==> src/rtl/alu_seq.sv <==
// Multi-byte operation sequencer: steps a shared 8-bit ALU through BYTES-wide operands one byte per cycle.
// Defining ALU_SEQ_ZFLAG_EN adds a registered zero flag output.
module alu_seq #(
  parameter int BYTES = 4
) (
  input  logic               clk,
  input  logic               rst,
  input  logic               start,
  input  logic [3:0]         op,
  input  logic [8*BYTES-1:0] opa,
  input  logic [8*BYTES-1:0] opb,
  input  logic               cin,
  output logic               busy,
  output logic               done,
  output logic [8*BYTES-1:0] result,
  output logic               cout,
`ifdef ALU_SEQ_ZFLAG_EN
  output logic               zero,
`endif
  output logic [7:0]         alu_a,
  output logic [7:0]         alu_b,
  output logic [3:0]         alu_op,
  output logic               alu_cin,
  input  logic [7:0]         alu_q,
  input  logic               alu_cout
);
  localparam int IDX_W = (BYTES > 1) ? $clog2(BYTES) : 1;

  typedef enum logic [1:0] {IDLE, RUN, DONE} state_t;

  state_t             state_reg;
  logic [IDX_W-1:0]   idx_reg;
  logic [IDX_W-1:0]   sel;
  logic [3:0]         op_reg;
  logic               cin_reg;
  logic               chain_reg;
  logic               busy_reg;
  logic               done_reg;
  logic [8*BYTES-1:0] opa_reg;
  logic [8*BYTES-1:0] opb_reg;
  logic [8*BYTES-1:0] result_reg;
  logic [8*BYTES-1:0] result_next;
  logic [7:0]         opa_bytes [BYTES];
  logic [7:0]         opb_bytes [BYTES];
  logic               first;
  logic               last;
  logic               shr;
`ifdef ALU_SEQ_ZFLAG_EN
  logic               zero_reg;
`endif

  assign shr   = (op_reg[3:2] == 2'b11);
  assign first = (idx_reg == '0);
  assign last  = (idx_reg == IDX_W'(BYTES - 1));
  // Shift right walks MSB to LSB so the shifted-out bit feeds the next lower byte.
  assign sel   = shr ? (IDX_W'(BYTES - 1) - idx_reg) : idx_reg;

  genvar gi;
  generate
    for (gi = 0; gi < BYTES; gi++) begin : g_byte
      assign opa_bytes[gi] = opa_reg[gi*8 +: 8];
      assign opb_bytes[gi] = opb_reg[gi*8 +: 8];
      assign result_next[gi*8 +: 8] = (state_reg == RUN && sel == IDX_W'(gi)) ?
                                      alu_q : result_reg[gi*8 +: 8];
    end
  endgenerate

  always_comb begin
    alu_a   = '0;
    alu_b   = '0;
    alu_op  = '0;
    alu_cin = 1'b0;
    if (state_reg == RUN) begin
      alu_a = opa_bytes[sel];
      alu_b = opb_bytes[sel];
      if (first || op_reg[3:2] == 2'b00) begin
        alu_op  = op_reg;
        alu_cin = cin_reg;
      end else if (op_reg[3:2] == 2'b01) begin
        alu_op  = {op_reg[3:1], 1'b1};
        alu_cin = chain_reg;
      end else begin
        alu_op  = {op_reg[3:2], 2'b01};
        alu_cin = chain_reg;
      end
    end
  end

  always_ff @(posedge clk or posedge rst) begin
    if (rst) begin
      state_reg  <= IDLE;
      idx_reg    <= '0;
      op_reg     <= '0;
      cin_reg    <= 1'b0;
      chain_reg  <= 1'b0;
      busy_reg   <= 1'b0;
      done_reg   <= 1'b0;
      opa_reg    <= '0;
      opb_reg    <= '0;
      result_reg <= '0;
`ifdef ALU_SEQ_ZFLAG_EN
      zero_reg   <= 1'b0;
`endif
    end else begin
      case (state_reg)
        IDLE: begin
          if (start) begin
            opa_reg   <= opa;
            opb_reg   <= opb;
            op_reg    <= op;
            cin_reg   <= cin;
            idx_reg   <= '0;
            busy_reg  <= 1'b1;
            state_reg <= RUN;
          end
        end
        RUN: begin
          result_reg <= result_next;
          chain_reg  <= alu_cout;
          if (last) begin
            state_reg <= DONE;
            busy_reg  <= 1'b0;
            done_reg  <= 1'b1;
`ifdef ALU_SEQ_ZFLAG_EN
            zero_reg  <= (result_next == '0);
`endif
          end else begin
            idx_reg <= idx_reg + IDX_W'(1);
          end
        end
        DONE: begin
          done_reg  <= 1'b0;
          state_reg <= IDLE;
        end
        default: state_reg <= IDLE;
      endcase
    end
  end

  assign busy   = busy_reg;
  assign done   = done_reg;
  assign result = result_reg;
  assign cout   = chain_reg;
`ifdef ALU_SEQ_ZFLAG_EN
  assign zero   = zero_reg;
`endif

endmodule

==> config.mk <==
export PLATFORM = ihp-sg13g2
export DESIGN_NAME = alu_seq
export DESIGN_NICKNAME = d
export VERILOG_FILES = /design/src/rtl/alu_seq.sv
export SDC_FILE = /design/constraint.sdc
export NUM_CORES = 1
export LEC_CHECK = 0
export BUFFER_PORTS_ARGS = -buffer_cell sg13g2_buf_2
export CORE_ASPECT_RATIO = 1.75
export CORE_MARGIN = 18
export CORE_UTILIZATION = 57
export CTS_CLUSTER_SIZE = 6
export DETAILED_ROUTE_END_ITERATION = 7
export PLACE_DENSITY = 0.87
export SLEW_MARGIN = 20
export SYNTH_ARGS = -nofsm -noshare
export SYNTH_HDL_FRONTEND = slang
export SYNTH_SLANG_ARGS = --single-unit
==> constraint.sdc <==
create_clock -name clk -period 5.3 [get_ports clk]
set_input_delay 0.265 -clock clk [delete_from_list [all_inputs] [get_ports clk]]
set_output_delay 0.265 -clock clk [all_outputs]
set_load 0.05 [all_outputs]
After elaboration in Yosys (flattened, before gate mapping)
Cells that the tools add are included.

word-level totals
  input bits = 81
  bits in registers = 108
  bits in writable memories = 0
  latch bits = 0
  output and inout port bits = 56
  memories kept = 0
  ROM bits = 0

cells by class
  $add $sub $neg = 2
  eq/ne operators = 11
  magnitude comparators = 1
  muxes and demuxes = 25
  bitwise logic cells = 1
  reduce and logical (&&, ||, !) cells = 20
  shift operators = 0
  divide/modulo/power cells = 0
  multipliers = 0

operators by type and width
  cell                                                      count
  two-way mux 8 bit                                         6
  binary-select mux 8 bit (select 2 bit)                    2
  two-way mux 2 bit                                         7
  AND reduction 2 bit                                       7
  == test 2 bit, second input constant                      5
  zero test 2 bit                                           4
  one-hot mux 2 bit (2 select lines)                        2
  == test 2 x 1 -> 1 bit, second input constant             3
  != test 2 bit, second input constant                      3
  AND reduction 3 bit                                       2
  two-way mux 1 bit                                         5
  logical AND 1 bit                                         4
  two-way mux 4 bit                                         1
  one-hot mux 1 bit (2 select lines)                        2
  nonzero test 2 bit                                        2
  greater-or-equal comparator 3 bit, second input constant  1
  NOT 2 -> 3 bit                                            1
  adder 2 x 1 -> 2 bit, second input constant               1
  subtractor 2 bit, first input constant                    1
  logical OR 1 bit                                          1

Depth between registers and ports, before layout
Gate-level depths: netlist (run 1).

  depth in word-level cells = 7
  depth in mapped cells = 6
  depth with buffers taken out = 4

Worst setup path before layout (run 1)
No wires, ideal clock.

  kind = flip-flop to output port
  from = register idx_reg[0]
  to = output port alu_a[1]
  required time = 5.035 ns
  arrival time = 1.119 ns
  slack = 3.916 ns
  stages on the path, launching flop included = 7
  cell sequence = dfrbpq_1 -> nor2b_2 -> mux2_1 -> buf_2 -> buf_2 -> a22oi_1 -> a21oi_1

on the way
  cells in the longest elaborated chain, start to end = 7

ends and longest elaborated chain
  item                                                      RTL line  source
  start, declared                                           32        logic [IDX_W-1:0] idx_reg;
  start signal, assigned                                    128       idx_reg <= idx_reg + IDX_W'(1);
  subtractor 2 bit                                          56        assign sel = shr ? (IDX_W'(BYTES - 1) - idx_reg) : idx_reg;
  two-way mux 2 bit (*)                                     56
  NOT 2 -> 3 bit (not written as such) (*)                  74        alu_a = opa_bytes[sel];
  binary-select mux 8 bit (select 2 bit) (*)                74
  two-way mux 8 bit (not written as such) (*) (2 in a row)  74
  two-way mux 8 bit (*)                                     73        if (state_reg == RUN) begin
  end, declared                                             20        output logic [7:0] alu_a,

Every way passes the cells marked *; elsewhere a longest branch is shown, timed or not. The select of a mux whose other input is x is not followed.

Final worst setup path (run 1)
  from = register idx_reg[1]
  to = output port alu_b[0]

on the way
  cells in the longest elaborated chain, start to end = 7

ends and longest elaborated chain
  item                                                      RTL line  source
  subtractor 2 bit                                          56
  two-way mux 2 bit (*)                                     56
  NOT 2 -> 3 bit (not written as such) (*)                  75        alu_b = opb_bytes[sel];
  binary-select mux 8 bit (select 2 bit) (*)                75
  two-way mux 8 bit (not written as such) (*) (2 in a row)  75
  two-way mux 8 bit (*)                                     73
  end, declared                                             21        output logic [7:0] alu_b,

Marked as above.

==> out/qor.log, run 1 <==
qor: synth.synth-compound-area-share 0.0971
qor: synth.post_synth_mux_area_share 0.225
qor: timing.max_freq 512 MHz
qor: hold_path.holdCritStartpoint op[0]
qor: routing.drt_first_pass_iters 4
qor: timing.max_fanout_violation_count 1
qor: pwr.cellLeakagePower 0.349 uW
qor: routing.drt_wl_total 17.1 mm
qor: die.initial_core_util 0.584
qor: synth.synth.ff_latch_count 108
qor: die.placement_rows 42
qor: synth.basic_gate_share_of_the_synthesized_area_counting_and_or_nand_and_nor_cells 0.0265
qor: cts.clock_tree_from_tritoncts done
qor: timing.slew_headroom 0.898
qor: routing.antenna_left 0
qor: synth.synth_top_cell_by_area sg13g2_dfrbpq_1
qor: routing.detailroute.via_count 3,347
qor: finish.num_antenna_cells 0
qor: critical_path.critPathKind flop to output pin
qor: timing.final.hold.worst_slack 0.126 ns
qor: critical_path.timing.critical_path.arrival 1.69 ns
qor: cts.cts.hold.buffers_added 0
qor: timing.timing.final.hold_violations 0
qor: cts.cts_inserted_buffers 17
qor: hold_path.timing.hold.worst_path_depth 3
qor: placed_design.gp_congestion 0.528
qor: die.chipHeight 198 um
qor: placed_design.numPortBuffers 136
qor: hold_path.holdPathEnd op_reg[0]
qor: cts.clkSinkCount 108
qor: finish.drive_above_1_share 0.311
qor: synth.share_of_the_synthesized_area_in_the_top_cell_type 0.619
qor: routing.drcViolationCount 0
qor: global_route.grt_antenna_before_repair 0
qor: timing.period_share 0.369
qor: global_route.first_global_vias 3,484
qor: finish.area_delta_synth_final 24.0%
qor: cts.cts-root-to-sink-buffers 2
qor: timing.shortest_clock_period_the_worst_path_allows_after_layout 1.95 ns
qor: pwr.vdd_ir_drop_max 3230 uV
qor: timing.worstMarginPinSlew 0.255 ns
qor: cts.post-cts-setup-buffer-count 0
qor: finish.fillers 583
qor: die.dieArea 25,500 um^2
qor: status.violations_in_the_final_reports fanout limit
qor: global_route.globalRoutemetal4Util 0.00398
qor: synth.syn-instance-count 343
qor: critical_path.timing.critical_path.from_type flop
qor: global_route.top_usage_layer Metal2
qor: timing.setup-violations-final 0
qor: routing.vias_per_cell 6.47
qor: synth.synthesis.area 8550 um^2
qor: finish.final_nets 596
qor: synth.main_combinational_cell_family_by_area_after_synthesis multiplexers
qor: synth.synthDistinctLibCells 23
qor: die.placeableCoreArea 14,600 um^2
qor: cts.clock_latency 0.30 ns
qor: synth.synthesis.area_per_instance 24.9 um^2
qor: critical_path.crit-reg2reg-capture result[7]
qor: synth.synth-xor-area-share 0
qor: status.status complete, but fails checks
qor: routing.wire_per_inst 33.1 um
qor: critical_path.timing.reg2reg.setup_slack 3.92 ns
qor: global_route.grt_pass1_wl 25.5 mm
qor: critical_path.reg2reg_depth 5
qor: synth.synth_warnings 1
qor: global_route.grt_usage 0.0922
qor: placed_design.dp_hpwl 14.0 mm
qor: global_route.grt.metal3_usage 0.131
qor: die.taps 0
qor: global_route.grt-ovfl-total 0
qor: timing.grt_setup_unrepaired no
qor: synth.synth.area.top_cells sg13g2_dfrbpq_1 (62%), sg13g2_mux2_1 (22%), sg13g2_a22oi_1 (4.2%)
qor: critical_path.worst_r2r_startpoint idx_reg[1]
qor: cts.clock_tree.htree_level_count 4
qor: critical_path.critPathMaxFanout 8
qor: die.die_x 129 um
qor: die.boundaryPins 137
qor: critical_path.crit_path_end_kind output pin
qor: pwr.power_per_cell_area 376 nW/um^2
qor: flow_run.timing.max_cap.violations 0
qor: cts.cts.repair.resized 0
qor: cts.clk_root_buffer_cell sg13g2_buf_8
qor: timing.setup_tns 0 ns
qor: global_route.metal2_usage 0.245
qor: synth.synth-seq-area-share 0.619
qor: cts.path_clk_slew 0.03 ns
qor: critical_path.critPathRequiredTime 5.04 ns
qor: synth.syn-num-nets 424
qor: timing.final-max-slew-violation-count 0
qor: hold_path.min_path_type primary input to flop
qor: timing.finalClockSkew 0.00601 ns
qor: routing.detail_route.iter0.violations 233
qor: global_route.grt_max_degree 17
## per-stage QoR
stage / utilization / total power [uW] / cells / area (um^2) / worst slack, ns
final: 0.725 / 3990 / 517 / 10600 / 3.35
after global routing: 0.725 / 4140 / 517 / 10600 / 3.19
after CTS: 0.725 / 4000 / 517 / 10600 / 3.35
after detailed placement: 0.672 / 3320 / 496 / 9830 / 3.72
after global placement: 0.672 / 3270 / 496 / 9830 / 3.78
after floorplan: - / 2930 / 343 / 8550 / 2.97
## worst max-delay path by stage
stage | startpoint | slack, ns | end | depth (start not counted)
CTS | idx_reg[1] | 3.35 | alu_b[0] | 7
finish | idx_reg[1] | 3.35 | alu_b[0] | 7
floorplan | rst | 2.97 | busy | 1
global route | idx_reg[1] | 3.19 | alu_b[0] | 7
detailed placement | idx_reg[1] | 3.72 | alu_b[2] | 7
global placement | idx_reg[1] | 3.78 | alu_b[5] | 7
## cell type report
class                      instances  area, um^2  area share
multi-input combinational        206        2980       0.281
sequential                       108        5290       0.499
clock inverter                     4        21.8     0.00205
inverter                           5        27.2     0.00257
clock buffer                      17         749      0.0707
timing repair buffer             177        1530       0.144
## synthesized netlist by cell type
master / n
sg13g2_inv_1: 5
sg13g2_buf_4: 2
sg13g2_nor2_1: 1
sg13g2_nor2_2: 1
sg13g2_and2_1: 7
sg13g2_or2_1: 1
sg13g2_a221oi_1: 9
sg13g2_nand2_2: 4
sg13g2_a21o_1: 9
sg13g2_buf_8: 2
sg13g2_mux2_1: 105
sg13g2_a22oi_1: 33
sg13g2_nor2b_1: 2
sg13g2_nand2b_1: 2
sg13g2_nand3_1: 1
sg13g2_a21oi_1: 18
sg13g2_mux2_2: 1
sg13g2_nor2b_2: 2
sg13g2_nand2_1: 3
sg13g2_o21ai_1: 7
sg13g2_buf_1: 5
sg13g2_dfrbpq_1: 108
sg13g2_buf_2: 15
## layer usage
metal,wire (um),part of all wire
Metal2,9340,0.55
Metal3,7070,0.41
Metal4,719,0.042
Metal5,0,0
## report_power, final
group	internal, uW	switching (uW)
Sequential	1670	171
Combinational	600	874
Clock	454	219
## kinds of logic (layout without fill, tap and decap cells)
logic type | count (synthesis) | count (layout)
AO/OA/AOI/OAI | 76 | 76
buffers and inverters | 29 | 203
flip-flops | 108 | 108
multiplexers | 106 | 106
AND/OR/NAND/NOR | 24 | 24
## cells in the final DEF, fill, tap and decap left out, drive strengths merged
| cell | n |
|---|---|
| buf | 194 |
| dfrbpq | 108 |
| mux2 | 106 |
| a22oi | 33 |
| a21oi | 18 |
| inv | 9 |
| a221oi | 9 |
| a21o | 9 |
| and2 | 7 |
| o21ai | 7 |
| nand2 | 7 |
| nor2b | 4 |
| nand2b | 2 |
| nor2 | 2 |
| nand3 | 1 |
| or2 | 1 |
## critical path: stages (launching register included)
cell	delay (ns)
sg13g2_dfrbpq_1	0.26
sg13g2_nor2b_1	0.16
sg13g2_mux2_1	0.19
sg13g2_buf_1	0.16
sg13g2_buf_1	0.20
sg13g2_a22oi_1	0.13
sg13g2_a21oi_1	0.11
sg13g2_buf_2	0.18
No activity file was read; power rests on OpenSTA's default activity.
==> run 2: changes to the inputs <==
- CORE_UTILIZATION: 57 -> 53
- PLACE_DENSITY: 0.87 -> 0.82
- clock period: 5.3 -> 1.9 ns (I/O delays scaled with it)
==> run 2 against run 1 <==
The flow still finishes with violations (fanout limit); combinational power increased to 2.9 times the previous value; die area increased by 5.8%; sequential share of layout area decreased by 5.3 points; worst setup slack got worse by 3.1 ns; clock-buffer cell count unchanged; critical path depth decreased by 1; sequential power increased to 2.8 times the previous value; clock power increased to 2.8 times the previous value; flip-flop and latch count unchanged; cell area increased by 12%; core utilization increased by 2.2 points.
==> out/qor.log, run 2 (synthesis results as in run 1) <==
qor: critical_path.crit-reg2reg-capture result[6] [was result[7]]
qor: timing.shortest_clock_period_the_worst_path_allows_after_layout 1.68 ns
qor: global_route.grt_pass1_wl 30.0 mm [was 25.5 mm]
qor: finish.most-common-layout-cells sg13g2_buf_2 (139), sg13g2_dfrbpq_1 (108), sg13g2_mux2_1 (105) [was sg13g2_buf_2 (136), sg13g2_dfrbpq_1 (108), sg13g2_mux2_1 (105)]
qor: cts.path_clk_slew 0.03 ns [about the same]
qor: finish.area_delta_synth_final 38.8% [was 24.0%]
qor: cts.clock_latency 0.31 ns [was 0.30 ns]
qor: flow_run.timing.max_cap.violations 0 [unchanged]
qor: critical_path.timing.critical_path.arrival 1.59 ns [was 1.69 ns]
qor: routing.wire_per_inst 33.9 um [was 33.1 um]
qor: cts.cts-root-to-sink-buffers 2 [unchanged]
qor: routing.vias_per_cell 6.43 [was 6.47]
qor: critical_path.timing.reg2reg.setup_slack 0.56 ns [was 3.92 ns]
qor: hold_path.holdCritStartpoint opb[4] [was op[0]]
qor: finish.drive_above_1_share 0.281 [was 0.311]
qor: pwr.fin_total_pwr 11,400 uW [was 3990 uW]
qor: timing.max_fanout_violation_count 1 [unchanged]
qor: timing.period_share 0.885
qor: global_route.grt_antenna_before_repair 0 [unchanged]
qor: timing.timing.final.hold_violations 0 [unchanged]
qor: pwr.cellLeakagePower 0.382 uW [was 0.349 uW]
qor: routing.drcViolationCount 0 [unchanged]
qor: routing.wl_metal2 11.5 mm [was 9.34 mm]
qor: finish.num_antenna_cells 0 [unchanged]
qor: finish.final_nets 673 [was 596]
qor: die.boundaryPins 137 [unchanged]
qor: timing.max_freq 595 MHz
qor: global_route.grt_max_degree 17 [unchanged]
qor: cts.clkSinkCount 108 [unchanged]
qor: placed_design.dp_hpwl 13.9 mm [was 14.0 mm]
qor: die.dieArea 26,900 um^2 [was 25,500 um^2]
qor: routing.wl_metal4 810 um [was 719 um]
qor: critical_path.crit_path_end_kind output pin [unchanged]
qor: critical_path.max_stage_delay_cell_worst_path sg13g2_dfrbpq_1 [unchanged]
qor: timing.final-max-slew-violation-count 0 [unchanged]
qor: routing.detail_route.iter0.violations 330 [was 233]
qor: timing.slew_headroom 0.890 [was 0.898]
qor: critical_path.timing.critical_path.from_type flop [unchanged]
qor: die.initial_core_util 0.538 [was 0.584]
qor: die.chipHeight 204 um [was 198 um]
qor: critical_path.critPathRequiredTime 1.80 ns [was 5.04 ns]
qor: hold_path.min_path_type primary input to flop [unchanged]
qor: cts.clk_root_buffer_cell sg13g2_buf_8 [unchanged]
qor: timing.setup-violations-final 0 [unchanged]
qor: finish.utilization 0.747 [was 0.725]
qor: cts.clock_tree_from_tritoncts done [unchanged]
qor: placed_design.numPortBuffers 136 [unchanged]
qor: pwr.power_per_cell_area 957 nW/um^2 [was 376 nW/um^2]
qor: critical_path.critical_path_cell_by_cell nor2b_1, mux2_1, buf_1, a22oi_1, a21oi_1, buf_2 [was nor2b_1, mux2_1, buf_1, buf_1, a22oi_1, a21oi_1, buf_2]
qor: routing.detailroute.via_count 3,818 [was 3,347]
qor: timing.grt_setup_unrepaired no [unchanged]
qor: critical_path.critPathMaxFanout 7 [was 8]
qor: global_route.grt_usage 0.104 [was 0.0922]
qor: critical_path.worst_r2r_startpoint idx_reg[1] [unchanged]
qor: placed_design.gp_congestion 0.560 [was 0.528]
qor: die.placeableCoreArea 15,900 um^2 [was 14,600 um^2]
qor: finish.most_frequent_standard_cell_in_the_layout_excluding_fill_and_tap_cells sg13g2_buf_2 [unchanged]
qor: hold_path.timing.hold.worst_path_depth 2 [was 3]
qor: critical_path.critPathKind flop to output pin [unchanged]
qor: die.taps 0 [unchanged]
qor: status.violations_in_the_final_reports fanout limit [unchanged]
qor: routing.drt_first_pass_iters 4 [unchanged]
qor: finish.final_cell_count_no_fill 594 [was 517]
qor: cts.cts_inserted_buffers 17 [unchanged]
qor: pwr.vdd_ir_drop_max 6860 uV [was 3230 uV]
qor: routing.drt_wl_total 20.2 mm [was 17.1 mm]
qor: placed_design.place_inst 498 [was 496]
qor: global_route.first_global_vias 3,917 [was 3,484]
qor: critical_path.slowest_delay 0.25 ns [was 0.26 ns]
qor: status.status complete, but fails checks [unchanged]
qor: timing.finalClockSkew 0.0124 ns [was 0.00601 ns]
qor: finish.fillers 566 [was 583]
qor: die.placement_rows 44 [was 42]
qor: routing.antenna_left 0 [unchanged]
qor: hold_path.holdPathEnd opb_reg[4] [was op_reg[0]]
qor: critical_path.reg2reg_depth 5 [unchanged]
qor: cts.clock_tree.htree_level_count 4 [unchanged]
qor: timing.setup_tns 0 ns [unchanged]
qor: die.die_x 132 um [was 129 um]
qor: routing.metal3WireLength 7.87 mm [was 7.07 mm]
qor: global_route.grt-ovfl-total 0 [unchanged]
qor: timing.worstMarginPinSlew 0.275 ns [was 0.255 ns]
qor: cts.cts.repair.resized 0 [unchanged]
qor: cts.post-cts-setup-buffer-count 0 [unchanged]
run 2: cell count changes in the layout (fill, tap and decap cells not counted), sizes merged:
cell | before | now
buf | 194 | 196
dlygate4sd3 | 0 | 75
run 2: layout make-up:
class                   instances  area, um^2  share of cell area
inverters                       5        29.0             0.00245
flip-flops and latches        108        5290               0.446
clock inverters                 4        21.8             0.00184
multi-input cells             206        2980               0.251
repair buffers                254        2790               0.235
clock buffers                  17         749              0.0632
run 2: where the power goes:
part | internal (uW) | switching, uW
Combinational | 1760 | 2530
Clock | 1270 | 640
Sequential | 4660 | 496
run 2: metrics by stage:
stage	cell area (um^2)	hold WS, ns	setup slack (ns)
after floorplan	8550	0.191	0.652
after global routing	11900	-0.00267	0.102
final	11900	0.0177	0.219
after detailed placement	9870	0.282	0.585
after CTS	11800	0.00133	0.254
after global placement	9870	0.256	0.635
run 2: repair_timing:
action,CTS,global route
setup endpoints to repair,0,0
endpoints found under the hold margin,71,18
hold buffers,69,6
run 2: worst max path at each step:
stage	start	to	slack (ns)	cells past startpoint
2_1_floorplan	rst	busy	0.65	1
4_1_cts	idx_reg[0]	alu_a[6]	0.25	6
3_3_place_gp	idx_reg[1]	alu_a[7]	0.63	7
3_5_place_dp	idx_reg[1]	alu_b[1]	0.58	7
5_1_grt	op_reg[3]	alu_b[1]	0.10	8
6_report	idx_reg[1]	alu_a[6]	0.22	6
run 2: per-layer routing:
layer	part of all wire	up-vias	track usage
Metal1	-	1860	-
Metal2	0.57	1847	0.293
Metal3	0.39	111	0.138
Metal4	0.040	0	0.00402
Metal5	0	-	0
run 2: worst max-delay path: cells and delay by family (launching register included):
kind	cells	cell delay (ns)
buffers and inverters	2	0.38
AO/OA/AOI/OAI	2	0.29
flip-flops	1	0.25
multiplexers	1	0.19
AND/OR/NAND/NOR	1	0.16
